File: config.mk
export PLATFORM = asap7
export DESIGN_NAME = f_d_fetch_unit
export DESIGN_NICKNAME = d
export VERILOG_FILES = /design/src/rtl/cpu_defs_pkg.sv /design/src/rtl/f_d_fetch_unit_npc_sel.sv /design/src/rtl/f_d_fetch_unit.sv
export SDC_FILE = /design/constraint.sdc
export NUM_CORES = 1
export LEC_CHECK = 0
export ABC_AREA = 0
export BUFFER_PORTS_ARGS = -buffer_cell BUFx2_ASAP7_75t_R
export CAP_MARGIN = 40
export CORE_UTILIZATION = 54
export CORNER = TC
export DETAILED_ROUTE_END_ITERATION = 7
export PLACE_DENSITY_LB_ADDON = 0.2
export SYNTH_ARGS = -nofsm -noshare
export SYNTH_HDL_FRONTEND = slang
export SYNTH_HIERARCHICAL = 1
export SYNTH_MINIMUM_KEEP_SIZE = 0
export SYNTH_SLANG_ARGS = --single-unit
File: constraint.sdc
# times in ps, capacitances in fF
create_clock -name clk -period 720 [get_ports clk]
set_input_delay 36 -clock clk [delete_from_list [all_inputs] [get_ports clk]]
set_output_delay 36 -clock clk [all_outputs]
set_load 2 [all_outputs]
File: src/rtl/cpu_defs_pkg.sv
// Shared definitions for the P6 pipeline fetch side: next-PC select
// encodings, branch type encodings, reset PC and the NOP word.
package cpu_defs_pkg;

  // Next-PC source selected by the D-stage decoder
  localparam logic [1:0] NPC_OP_PC4    = 2'd0;
  localparam logic [1:0] NPC_OP_BRANCH = 2'd1;
  localparam logic [1:0] NPC_OP_J      = 2'd2;
  localparam logic [1:0] NPC_OP_JR     = 2'd3;

  // Conditional branch flavour
  localparam logic BR_BEQ = 1'b0;
  localparam logic BR_BNE = 1'b1;

  localparam logic [31:0] PC_RESET_VAL = 32'h0000_3000;
  localparam logic [31:0] NOP          = 32'h0000_0000;

  // Branch byte offset: sign-extended 16-bit immediate scaled by 4
  function automatic logic [31:0] br_offset(input logic [15:0] imm16);
    br_offset = {{14{imm16[15]}}, imm16, 2'b00};
  endfunction

endpackage

File: src/rtl/f_d_fetch_unit_npc_sel.sv
// npc_sel: purely combinational next-PC and redirect-taken logic.
// Branch targets are relative to the instruction in D (delay-slot
// semantics), sequential flow is relative to the fetch PC.
module npc_sel
  import cpu_defs_pkg::*;
(
  input  logic [31:0] f_pc,
  input  logic [31:0] d_pc,
  input  logic [25:0] d_imm26,
  input  logic [1:0]  npc_op,
  input  logic        br_type,
  input  logic        cmp_beq,
  input  logic        cmp_bne,
  input  logic [31:0] jr_rs,
  output logic [31:0] npc,
  output logic        br_taken
);

  logic        cond;
  logic [31:0] seq_pc;
  logic [31:0] br_target;
  logic [31:0] j_target;

  assign cond      = (br_type == BR_BNE) ? cmp_bne : cmp_beq;
  assign seq_pc    = f_pc + 32'd4;
  assign br_target = d_pc + 32'd4 + br_offset(d_imm26[15:0]);
  assign j_target  = {d_pc[31:28], d_imm26, 2'b00};

  // Select next PC and flag a redirect; jr target is taken as-is, unaligned allowed
  always_comb begin
    npc      = seq_pc;
    br_taken = 1'b0;
    case (npc_op)
      NPC_OP_BRANCH: begin
        if (cond) begin
          npc      = br_target;
          br_taken = 1'b1;
        end
      end
      NPC_OP_J: begin
        npc      = j_target;
        br_taken = 1'b1;
      end
      NPC_OP_JR: begin
        npc      = jr_rs;
        br_taken = 1'b1;
      end
      default: begin
        npc      = seq_pc;
        br_taken = 1'b0;
      end
    endcase
  end

endmodule

File: src/rtl/f_d_fetch_unit.sv
// f_d_fetch_unit: PC register, next-PC select and F/D pipeline register.
// Redirects resolve in D with one delay slot: the instruction fetched
// while a redirect is decided always enters D.
// Optional macro FETCH_STATS_EN builds stall / taken-redirect counters;
// without it F_StallCnt and F_TakenCnt are tied to zero.
module f_d_fetch_unit
  import cpu_defs_pkg::*;
#(
  parameter logic [31:0] PC_RESET  = PC_RESET_VAL,
  parameter logic [31:0] NOP_INSTR = NOP
) (
  input  logic        clk,
  input  logic        reset,
  input  logic [31:0] F_Instr,
  input  logic        D_Stall,
  input  logic        D_Flush,
  input  logic [1:0]  D_NPC_Op,
  input  logic        D_Br_Type,
  input  logic        D_CMP_Beq,
  input  logic        D_CMP_Bne,
  input  logic [31:0] D_JR_Rs,
  output logic [31:0] F_PC,
  output logic [31:0] D_PC,
  output logic [31:0] D_Instr,
  output logic [31:0] D_PC8,
  output logic        D_BrTaken,
  output logic [31:0] F_StallCnt,
  output logic [31:0] F_TakenCnt
);

  logic [31:0] f_pc_reg;
  logic [31:0] d_pc_reg;
  logic [31:0] d_instr_reg;
  logic [31:0] npc;
  logic        br_taken;

  npc_sel u_npc_sel (
    .f_pc     (f_pc_reg),
    .d_pc     (d_pc_reg),
    .d_imm26  (d_instr_reg[25:0]),
    .npc_op   (D_NPC_Op),
    .br_type  (D_Br_Type),
    .cmp_beq  (D_CMP_Beq),
    .cmp_bne  (D_CMP_Bne),
    .jr_rs    (D_JR_Rs),
    .npc      (npc),
    .br_taken (br_taken)
  );

  // PC and F/D register: stall holds everything, flush injects a NOP into D
  always_ff @(posedge clk) begin
    if (reset) begin
      f_pc_reg    <= PC_RESET;
      d_pc_reg    <= PC_RESET;
      d_instr_reg <= NOP_INSTR;
    end else if (!D_Stall) begin
      f_pc_reg    <= npc;
      d_pc_reg    <= f_pc_reg;
      d_instr_reg <= D_Flush ? NOP_INSTR : F_Instr;
    end
  end

`ifdef FETCH_STATS_EN
  logic [31:0] stall_cnt_reg;
  logic [31:0] taken_cnt_reg;

  // Statistics: stalled cycles and redirects that actually took effect
  always_ff @(posedge clk) begin
    if (reset) begin
      stall_cnt_reg <= 32'd0;
      taken_cnt_reg <= 32'd0;
    end else begin
      if (D_Stall) begin
        stall_cnt_reg <= stall_cnt_reg + 32'd1;
      end else if (br_taken) begin
        taken_cnt_reg <= taken_cnt_reg + 32'd1;
      end
    end
  end

  assign F_StallCnt = stall_cnt_reg;
  assign F_TakenCnt = taken_cnt_reg;
`else
  assign F_StallCnt = 32'd0;
  assign F_TakenCnt = 32'd0;
`endif

  assign F_PC      = f_pc_reg;
  assign D_PC      = d_pc_reg;
  assign D_Instr   = d_instr_reg;
  assign D_PC8     = d_pc_reg + 32'd8;
  assign D_BrTaken = br_taken;

endmodule

==> results of run 1 <==
## power by group through the flow
stage	clock (mW)	sequential, mW	combinational (mW)
final	0.105	0.174	0.156
after global routing	0.110	0.174	0.163
after CTS	0.105	0.174	0.155
after detailed placement	0	0.180	0.152
after global placement	0	0.180	0.152
after floorplan	0	0.179	0.129
## critical path: cells and delay by family, from the launching register on
kind,cells,cell delay [ps]
buffers and inverters,2,155
flip-flops,1,53
AND/OR/NAND/NOR,3,86
AO/OA/AOI/OAI,6,209
## layer usage
metal  GRT usage  share of wire
M7             0              0
M4        0.0430           0.14
M6             0              0
M3         0.219           0.43
M5        0.0333          0.040
M2         0.303           0.39
## registers in the layout, indices dropped and copies added (netlist names)
| register | cells |
|---|---|
| D_PC | 32 |
| D_Instr | 32 |
| F_PC | 32 |
## cells by family (layout without fill, tap and decap cells)
logic type,count (synthesis),in the layout,synth area share
AOI/OAI and AO/OA,288,288,0.264
xor gates and xnor gates,109,109,0.137
adders and majority gates,8,8,0.00871
buffers and inverters,266,387,0.121
DFF,96,96,0.217
other,1,64,0.000340
and+or+nand+nor,349,349,0.252
## worst min path at each step
stage / cells after the start / slack, ps / endpoint
after floorplan: 1 / 42 / F_PC[12]
after global routing: 3 / 3 / F_PC[12]
after CTS: 3 / 0.06 / D_Instr[9]
after global placement: 2 / 65 / F_PC[12]
final: 3 / 6 / F_PC[12]
after detailed placement: 2 / 64 / F_PC[12]
## layout make-up
class                   count  area [um^2]  share of cell area
multi-input cells         754         85.2               0.589
inverters                 134         5.89              0.0407
well taps                 112         3.27              0.0226
clock buffers              11         1.43             0.00988
repair buffers            237         17.3               0.120
clock inverters             5        0.773             0.00534
tie cells                  64         2.80              0.0193
flip-flops and latches     96         28.0               0.193
## placed cells by master (no fill, tap or decap), types with 45 or more instances in the layout
cell      Yosys  final
AO21x1       73     73
XNOR2x2      51     51
NAND2x1      53     53
DFFHQNx1     96     96
AND2x2      118    118
BUFx2       130    234
XOR2x2       45     45
INVx1       133    132
TIELOx1       1     64
OA211x2      74     74
## timing repair
action | in CTS | in global routing
setup buffers | 0 | 0
hold endpoints to repair | 32 | 2
hold buffers | 31 | 2
## through the flow
step | power, mW | util | worst slack, ps | hold slack, ps | cells
floorplan | 0.308 | - | 261 | 41.7 | 1180
global placement | 0.332 | 0.602 | 223 | 65.0 | 1364
detailed placement | 0.333 | 0.602 | 219 | 64.5 | 1364
CTS | 0.434 | 0.621 | 217 | 0.0601 | 1411
global route | 0.447 | 0.622 | 201 | 2.72 | 1413
finish | 0.435 | 0.622 | 212 | 5.73 | 1413
==> reports/metrics.cfg, run 1 <==
[setup_path]
reg2reg_from = D_Instr[15]
crit_type = flip-flop to flip-flop
reg2reg_slack_ps = 212
slowest_stage = INVx1
crit_start = D_Instr[15]
critPathRequiredTime_ps = 789
path_cells = INVx1 > INVx2 > OA21x2 > OA21x2 > OA211x2 > AO21x2 > OR5x1 > AND4x1 > AO221x1 > OR2x2 > OA211x2
r2r_cells = 11
crit_path_max_incr_delay_ps = 82
crit_fanout = 26
cp.arrival_ps = 577
cp-end-kind = flip-flop
cp-start-kind = flip-flop
crit_path_end = F_PC[23]
timing.rr.end = F_PC[23]

[clock_network]
worstSkewPairLatency_ps = 69
htreeDepth = 3
cts_resized = 0
cts_inserted_buffers = 9
clk_pin_slew_ps = 32
cts_tree = done
clockBufferDepth = 2
cts-root-buf = BUFx4
clock_sink_count = 96

[timing]
finalClockSkew_ps = 6.57
fin_crit_ps = 508
slew_viol_final = 0
relSlewSlack = 0.223
rsz0062_at_grt = false
hold_viol = 0
finalCritPeriodShare = 0.706
finalSetupViolCount = 0
fmax_ghz = 1.97
setup-tns-final_ps = 0
tightest_slew_ps = 249

[die]
die_w_um = 17.4
die_y_um = 17.4
die-area_um2 = 304
rows = 56
initial_core_util = 0.554
io_pins = 266
core_area_um2 = 233

[yosys]
synth.avg_cell_area_um2 = 0.115
synth-seq-cells = 96
yosys.area.top_type = DFFHQNx1
yosysMostFrequentCell = INVx1
synth_cells = 1117
synth.distinct_cells = 46
yosysTopAreaCellShare = 0.217
netlist_top_cells_area = DFFHQNx1, AND2x2, BUFx2
synth_common_cells = INVx1, BUFx2, AND2x2
netlist_area_um2 = 129
yosysWarnings = 33
synth.yosys.seq_area_share = 0.217
async_reset_ff_frac = 0
synth_flop_cell = DFFHQNx1

[route]
ant_nets = 0
drc = 0
num_vias = 10600
wl_m3_um = 1390
drt-initial-drc-count = 233
routed_via_density = 7.51
routed_wl_um = 3220
m2_length_um = 1260
wire_per_inst_um = 2.28
m4WireLength_um = 439
first_pass_iters = 4

[power_and_ir_drop]
p_sw_mw = 0.148
p_seq_frac = 0.400
comb_power_share = 0.360
cellPowerDensity_mw_per_mm2 = 3000
p_int_mw = 0.287
p_leak_nw = 131
vdd_drop_max_v = 0.00127
p_sw_frac = 0.340
clkPwrFrac = 0.241

[hold_path]
min_from = reset
worstHoldPathType = input pin to flip-flop

[layout]
stdcell_area_um2 = 145
n_antenna_cell = 0
fillers = 1332
drive_gt1_frac = 0.507
area_growth_pct = 12.3
nNetsFinal = 1370

[global_route]
grt_max_degree = 68
overflow = 0
grt_usage = 0.122
grt_pass1_vias = 9323
grt_pass1_wl_um = 4750

[placement]
postPlaceCellArea_um2 = 140
io_buffers = 201
gp_congestion = 0.617
dpl.hpwl_um = 2520

[flow_run]
maxCapViolCount = 0

[run_status]
status = finished, final reports clean

No activity file was read; power rests on OpenSTA's default activity.
==> inputs of run 2 (changes only) <==
--- a/config.mk
+++ b/config.mk
@@ -8,7 +8,7 @@
 export ABC_AREA = 0
 export BUFFER_PORTS_ARGS = -buffer_cell BUFx2_ASAP7_75t_R
 export CAP_MARGIN = 40
-export CORE_UTILIZATION = 54
+export CORE_UTILIZATION = 50
 export CORNER = TC
 export DETAILED_ROUTE_END_ITERATION = 7
 export PLACE_DENSITY_LB_ADDON = 0.2
==> constraint.sdc (replaced) <==
# times in ps, capacitances in fF
create_clock -name clk -period 443 [get_ports clk]
set_input_delay 22.15 -clock clk [delete_from_list [all_inputs] [get_ports clk]]
set_output_delay 22.15 -clock clk [all_outputs]
set_load 2 [all_outputs]
==> run 2 against run 1 <==
  * Non-clock buffer count up 91
  * Clock-buffer cell count grew 2
  * Clock power grew 88%
  * Sequential cell count unchanged
  * Worst hold slack worse by 3.0 ps
  * Fmax rose by 17%
  * Largest power group is now combinational cells
==> reports/metrics.cfg, run 2 (synthesis results as in run 1) <==
[timing]
rsz0062_at_grt = false
relSlewSlack = 0.350  ; +0.128
tightest_slew_ps = 208  ; -40.8 ps
finalClockSkew_ps = 8.55  ; +1.97 ps
finalSetupViolCount = 0  ; unchanged
setup-tns-final_ps = 0  ; unchanged
fin_crit_ps = 434  ; -74.4 ps
fmax_ghz = 2.31  ; +17%
hold_viol = 0  ; unchanged
finalCritPeriodShare = 0.979  ; +0.273
slew_viol_final = 0  ; unchanged

[layout]
final_cells = 1510  ; +6.9%
area_growth_pct = 19.0
n_antenna_cell = 0  ; unchanged
drive_gt1_frac = 0.543  ; +0.0358
nNetsFinal = 1461  ; +6.6%
final_common_cell = BUFx2
stdcell_area_um2 = 153  ; +5.9%
postLayoutCoreUtil = 0.602  ; -0.0199
most-common-layout-cells = BUFx2, INVx1, AND2x2

[placement]
gp_congestion = 0.625  ; +1.3%
dpl.hpwl_um = 2700  ; +7.0%
postPlaceCellArea_um2 = 146  ; +4.1%
io_buffers = 201  ; unchanged
placedCellCount = 1431  ; +4.9%

[setup_path]
cp.arrival_ps = 500  ; -78 ps
crit_type = flip-flop to flip-flop
reg2reg_slack_ps = 9  ; -203 ps
crit_path_max_incr_delay_ps = 62  ; -21 ps
slowest_stage = DFFHQNx1
cp-end-kind = flip-flop
timing.rr.end = F_PC[23]
r2r_cells = 11  ; unchanged
reg2reg_from = D_PC[6]
path_buf_inv = 1  ; -1
critPathRequiredTime_ps = 509  ; -280 ps
cp-start-kind = flip-flop
path_cells = INVx1 > XOR2x2 > XOR2x2 > AO32x1 > AO21x2 > AO21x2 > OR5x1 > AND4x1 > AO221x1 > OR2x2 > OA211x2
crit_fanout = 6  ; -77%
path_delay_family = compound AO/OA/AOI/OAI gates

[route]
drc = 0  ; unchanged
ant_nets = 0  ; unchanged
first_pass_iters = 6  ; +2
routed_wl_um = 3550  ; +10%
drt-initial-drc-count = 255  ; +9.4%
wire_per_inst_um = 2.35  ; +3.2%
routed_via_density = 7.50  ; -0.20%
num_vias = 11300  ; +6.7%

[run_status]
status = finished, final reports clean

[clock_network]
clock_sink_count = 96  ; unchanged
htreeDepth = 3  ; unchanged
cts_inserted_buffers = 9  ; unchanged
clockBufferDepth = 2  ; unchanged
cts_tree = done
clk_pin_slew_ps = 39  ; +7 ps
cts-root-buf = BUFx4
worstSkewPairLatency_ps = 72  ; +3 ps

[die]
io_pins = 266  ; unchanged
initial_core_util = 0.506  ; -0.0477
rows = 59  ; +5.4%
die_y_um = 18.1  ; +3.5%
die-area_um2 = 326  ; +7.1%
die_w_um = 18.1  ; +3.5%
core_area_um2 = 255  ; +9.4%

[global_route]
grt_pass1_wl_um = 5250  ; +11%
grt_pass1_vias = 9885  ; +6.0%
overflow = 0  ; unchanged
grt_usage = 0.127  ; +0.00482
grt_max_degree = 129  ; +90%

[power_and_ir_drop]
vdd_drop_max_v = 0.00207  ; +63%
cellPowerDensity_mw_per_mm2 = 4920  ; +64%
p_leak_nw = 144  ; +9.6%
total_power_mw = 0.754  ; +73%

[hold_path]
min_from = F_Instr[22]
worstHoldPathType = input pin to flip-flop
whs_path_depth = 4  ; +1
hold_end = D_Instr[22]

[flow_run]
maxCapViolCount = 0  ; unchanged

[run 2: worst reg2reg max path, stage by stage (launching register included)]
cell	delay (ps)
DFFHQNx1	62
INVx1	26
XOR2x2	44
XOR2x2	30
AO32x1	39
AO21x2	36
AO21x2	38
OR5x1	48
AND4x1	18
AO221x1	29
OR2x2	22
OA211x2	37
[run 2: cell type report]
type / instances / area [um^2]
repair buffers: 328 / 25.1
flip-flops and latches: 96 / 28.0
clock inverters: 3 / 0.787
multi-input cells: 754 / 85.2
fillers: 1434 / 101
clock buffers: 13 / 1.97
inverters: 134 / 5.92
tie cells: 64 / 2.80
well taps: 118 / 3.44
[run 2: timing repair]
| action | CTS | global route |
|---|---|---|
| setup buffers | 0 | 0 |
| endpoints found under the hold margin | 34 | 3 |
| hold buffers | 59 | 3 |
| gates resized for setup | 0 | 3 |
| setup endpoints to repair | 0 | 9 |
[run 2: metrics by stage]
step	worst slack [ps]	hold slack, ps
global route	0.784	0.248
finish	9.23	2.72
floorplan	3.37	27.9
CTS	5.89	0.0882
detailed placement	12.8	52.3
global placement	16.8	51.4
[run 2: routing by layer]
metal / global-route usage / share of wire / wire (um)
M2: 0.297 / 0.38 / 1340
M3: 0.249 / 0.46 / 1650
M4: 0.0443 / 0.13 / 450
M5: 0.0268 / 0.031 / 110
M6: 0 / 0 / 0
M7: 0 / 0 / 0
[run 2: where the power goes]
group / total (mW) / switching [mW] / leakage, nW / internal [mW]
logic: 0.279 / 0.139 / 119 / 0.140
clock network: 0.197 / 0.103 / 3.20 / 0.0931
registers: 0.278 / 0.00695 / 21.6 / 0.271
[run 2: how the worst max path moves through the flow]
stage,from,to,slack [ps],depth (start not counted)
global placement,D_Instr[1],F_PC[23],17,12
global route,D_PC[6],F_PC[23],0.8,11
floorplan,D_PC[3],F_PC[23],3,12
detailed placement,D_Instr[1],F_PC[23],13,12
CTS,D_PC[3],D_PC8[26],6,6
finish,D_PC[6],F_PC[23],9,11
==> inputs of run 3 (changes only) <==
--- a/config.mk
+++ b/config.mk
@@ -5,13 +5,14 @@
 export SDC_FILE = /design/constraint.sdc
 export NUM_CORES = 1
 export LEC_CHECK = 0
-export ABC_AREA = 0
+export ABC_AREA = 1
 export BUFFER_PORTS_ARGS = -buffer_cell BUFx2_ASAP7_75t_R
 export CAP_MARGIN = 40
-export CORE_UTILIZATION = 50
+export CORE_UTILIZATION = 51
 export CORNER = TC
 export DETAILED_ROUTE_END_ITERATION = 7
 export PLACE_DENSITY_LB_ADDON = 0.2
+export REMOVE_ABC_BUFFERS = 1
 export SYNTH_ARGS = -nofsm -noshare
 export SYNTH_HDL_FRONTEND = slang
 export SYNTH_HIERARCHICAL = 1
==> run 3 against run 2 <==
  * Via count is 5.7% higher
  * First-iteration DRC count decreased by 33%
  * Sequential cell count unchanged
  * Register-to-register slack better by 13 ps
  * Highest routed layer unchanged
  * Worst setup slack better by 13 ps
  * Critical path depth rose by 2
  * Worst hold slack improved by 0.16 ps
==> reports/metrics.cfg, run 3 <==
[route]
first_pass_iters = 4  ; -2
wl_m3_um = 1910  ; +16%
ant_nets = 0  ; unchanged
num_vias = 12000  ; +5.7%
routed_via_density = 7.08  ; -5.5%
wire_per_inst_um = 2.34  ; -0.58%
maxUsedRoutingLayer = M5
drt-initial-drc-count = 170  ; -33%
m4WireLength_um = 409  ; -9.1%
m2_length_um = 1440  ; +7.0%
drc = 0  ; unchanged
routed_wl_um = 3950  ; +11%

[timing]
fmax_ghz = 2.38  ; +3.1%
setup_slack_ps = 22.3  ; +13.1 ps
finalCritPeriodShare = 0.950  ; -0.0295
fin_crit_ps = 421  ; -13.1 ps
tightest_slew_ps = 255  ; +46.8 ps
finalClockSkew_ps = 6.24  ; -2.31 ps
hold_viol = 0  ; unchanged
finalSetupViolCount = 0  ; unchanged
slew_viol_final = 0  ; unchanged
relSlewSlack = 0.204  ; -0.146
rsz0062_at_grt = false

[yosys]
synth-xor-area-share = 0.0983  ; -0.0388
yosys.area.top_type = DFFHQNx1
yosys.area_share.adder = 0.00142  ; -0.00730
synth_comb_area_leader = compound AO/OA/AOI/OAI gates
yosysWarnings = 33  ; unchanged
yosysTopAreaCellShare = 0.194  ; -0.0228
netlist_top_cells_area = DFFHQNx1, OA21x2, XOR2x2
synth.yosys.seq_area_share = 0.194  ; -0.0228
synth_compound_area_frac = 0.302  ; +0.0387
netlist_area_um2 = 144  ; +12%
synth_flop_cell = DFFHQNx1
synth.avg_cell_area_um2 = 0.110  ; -4.3%
yosysMostFrequentCell = INVx1
synth.distinct_cells = 36  ; -22%
yosys.area_share.simple = 0.275  ; +0.0227
synth_common_cells = INVx1, OA21x2, BUFx2
async_reset_ff_frac = 0  ; unchanged
synth-seq-cells = 96  ; unchanged
synth_cells = 1304  ; +17%

[die]
die-area_um2 = 353  ; +8.5%
die_y_um = 18.8  ; +4.2%
die_w_um = 18.8  ; +4.2%
core_area_um2 = 276  ; +8.3%
initial_core_util = 0.522  ; +0.0162
io_pins = 266  ; unchanged
rows = 61  ; +3.4%

[power_and_ir_drop]
vdd_drop_max_v = 0.00160  ; -23%
p_sw_frac = 0.368  ; +0.0373
p_sw_mw = 0.268  ; +7.4%
p_leak_nw = 146  ; +1.6%
cellPowerDensity_mw_per_mm2 = 4380  ; -11%
p_seq_frac = 0.383  ; +0.014
comb_power_share = 0.394  ; +0.024
p_int_mw = 0.460  ; -8.8%
clkPwrFrac = 0.222  ; -0.039

[layout]
area_growth_pct = 15.5
drive_gt1_frac = 0.437  ; -0.106
nNetsFinal = 1638  ; +12%
final_cells = 1690  ; +12%
n_antenna_cell = 0  ; unchanged
final_common_cell = BUFx2
stdcell_area_um2 = 166  ; +8.4%
most-common-layout-cells = BUFx2, INVx1, OA21x2

[clock_network]
cts_inserted_buffers = 9  ; unchanged
cts_hold_buf = 58  ; -1.7%
cts_resized = 0  ; unchanged
cts-root-buf = BUFx4
post-cts-setup-buffer-count = 0  ; unchanged
worstSkewPairLatency_ps = 70  ; -2 ps
cts_tree = done
clockBufferDepth = 2  ; unchanged
clock_sink_count = 96  ; unchanged
clk_pin_slew_ps = 33  ; -6 ps
htreeDepth = 3  ; unchanged

[global_route]
grt_max_degree = 93  ; -28%
overflow = 0  ; unchanged
grt_usage = 0.133  ; +0.00645
grt_pass1_vias = 11000  ; +11%
grt_pass1_wl_um = 5800  ; +10%

[placement]
dp_slack_ps = 28.0  ; +15.2 ps
io_buffers = 201  ; unchanged
placedCellCount = 1613  ; +13%
dpl.hpwl_um = 3120  ; +15%
postPlaceCellArea_um2 = 160  ; +9.6%
gp_congestion = 0.643  ; +2.9%

[setup_path]
cp-start-kind = flip-flop
critPathRequiredTime_ps = 498  ; -11 ps
crit_type = flip-flop to flip-flop
crit_fanout = 5  ; -1
cp.arrival_ps = 476  ; -24 ps
cp-end-kind = flip-flop

[hold_path]
worstHoldPathType = input pin to flip-flop

[run_status]
status = finished, final reports clean

[flow_run]
maxCapViolCount = 0  ; unchanged

[run 3: changes by cell type in the layout (fill, tap and decap cells not counted), sizes merged, moves of 22 or more]
cell	change
AOI21	+69
BUF	-30
OA211	-74
NOR2	+102
NAND2	+72
OR4	-24
AND4	-22
XNOR2	-57
OAI21	+51
INV	+87
AND2	-43
XOR2	+36
OA21	+103
OR2	-37
[run 3: layout make-up]
type                    instances  area, um^2
tie cells                      64        2.80
clock inverters                 4       0.642
flip-flops and latches         96        28.0
multi-input cells             874        97.4
fillers                      1639         109
clock buffers                  11        1.33
inverters                     219        9.89
well taps                     122        3.56
repair buffers                300        22.6
[run 3: path summary, 6_finish.rpt]
kind	start	to	slack [ps]	cells past startpoint
setup / recovery	D_PC[10]	F_PC[20]	22	13
setup reg to reg	D_PC[10]	F_PC[20]	22	13
hold reg to reg	F_PC[0]	F_PC[0]	72	2
hold / removal	F_Instr[26]	D_Instr[26]	3	4
[run 3: power by group through the flow]
| stage | registers [mW] | clock network (mW) | logic, mW |
|---|---|---|---|
| 2_1_floorplan | 0.291 | 0 | 0.202 |
| 3_3_place_gp | 0.290 | 0 | 0.275 |
| 3_5_place_dp | 0.290 | 0 | 0.275 |
| 4_1_cts | 0.279 | 0.163 | 0.285 |
| 5_1_grt | 0.280 | 0.170 | 0.298 |
| 6_report | 0.279 | 0.162 | 0.287 |
[run 3: logic make-up (layout without fill, tap and decap cells)]
| family | Yosys count | count (layout) |
|---|---|---|
| DFF | 96 | 96 |
| xor gates and xnor gates | 88 | 88 |
| buffers and inverters | 333 | 534 |
| and+or+nand+nor | 391 | 391 |
| other | 1 | 64 |
| adders and majority gates | 1 | 1 |
| AOI/OAI and AO/OA | 394 | 394 |
[run 3: worst max-delay path, cell delays in order (launching register included)]
cell	delay, ps
DFFHQNx1	69
INVx1	33
XOR2x2	37
XOR2x2	42
NAND2x1	20
NOR2x1	25
INVx1	15
OAI21x1	30
AOI21x1	16
XOR2x2	36
NOR2x1	14
OAI21x1	19
OA21x2	24
OA21x2	22
[run 3: per-stage QoR]
| step | utilization | hold WS [ps] | total power [mW] | setup TNS [ps] |
|---|---|---|---|---|
| floorplan | - | 30.3 | 0.493 | -150 |
| global placement | 0.579 | 62.1 | 0.564 | 0 |
| detailed placement | 0.579 | 62.4 | 0.566 | 0 |
| CTS | 0.602 | 0.169 | 0.727 | 0 |
| global route | 0.603 | 0.00776 | 0.748 | 0 |
| finish | 0.603 | 2.88 | 0.728 | 0 |
[run 3: per-layer routing]
metal | GRT usage | vias up
M4 | 0.0367 | 186
M7 | 0 | -
M1 | - | 4572
M3 | 0.278 | 813
M2 | 0.293 | 6397
M5 | 0.0399 | 0
M6 | 0 | 0
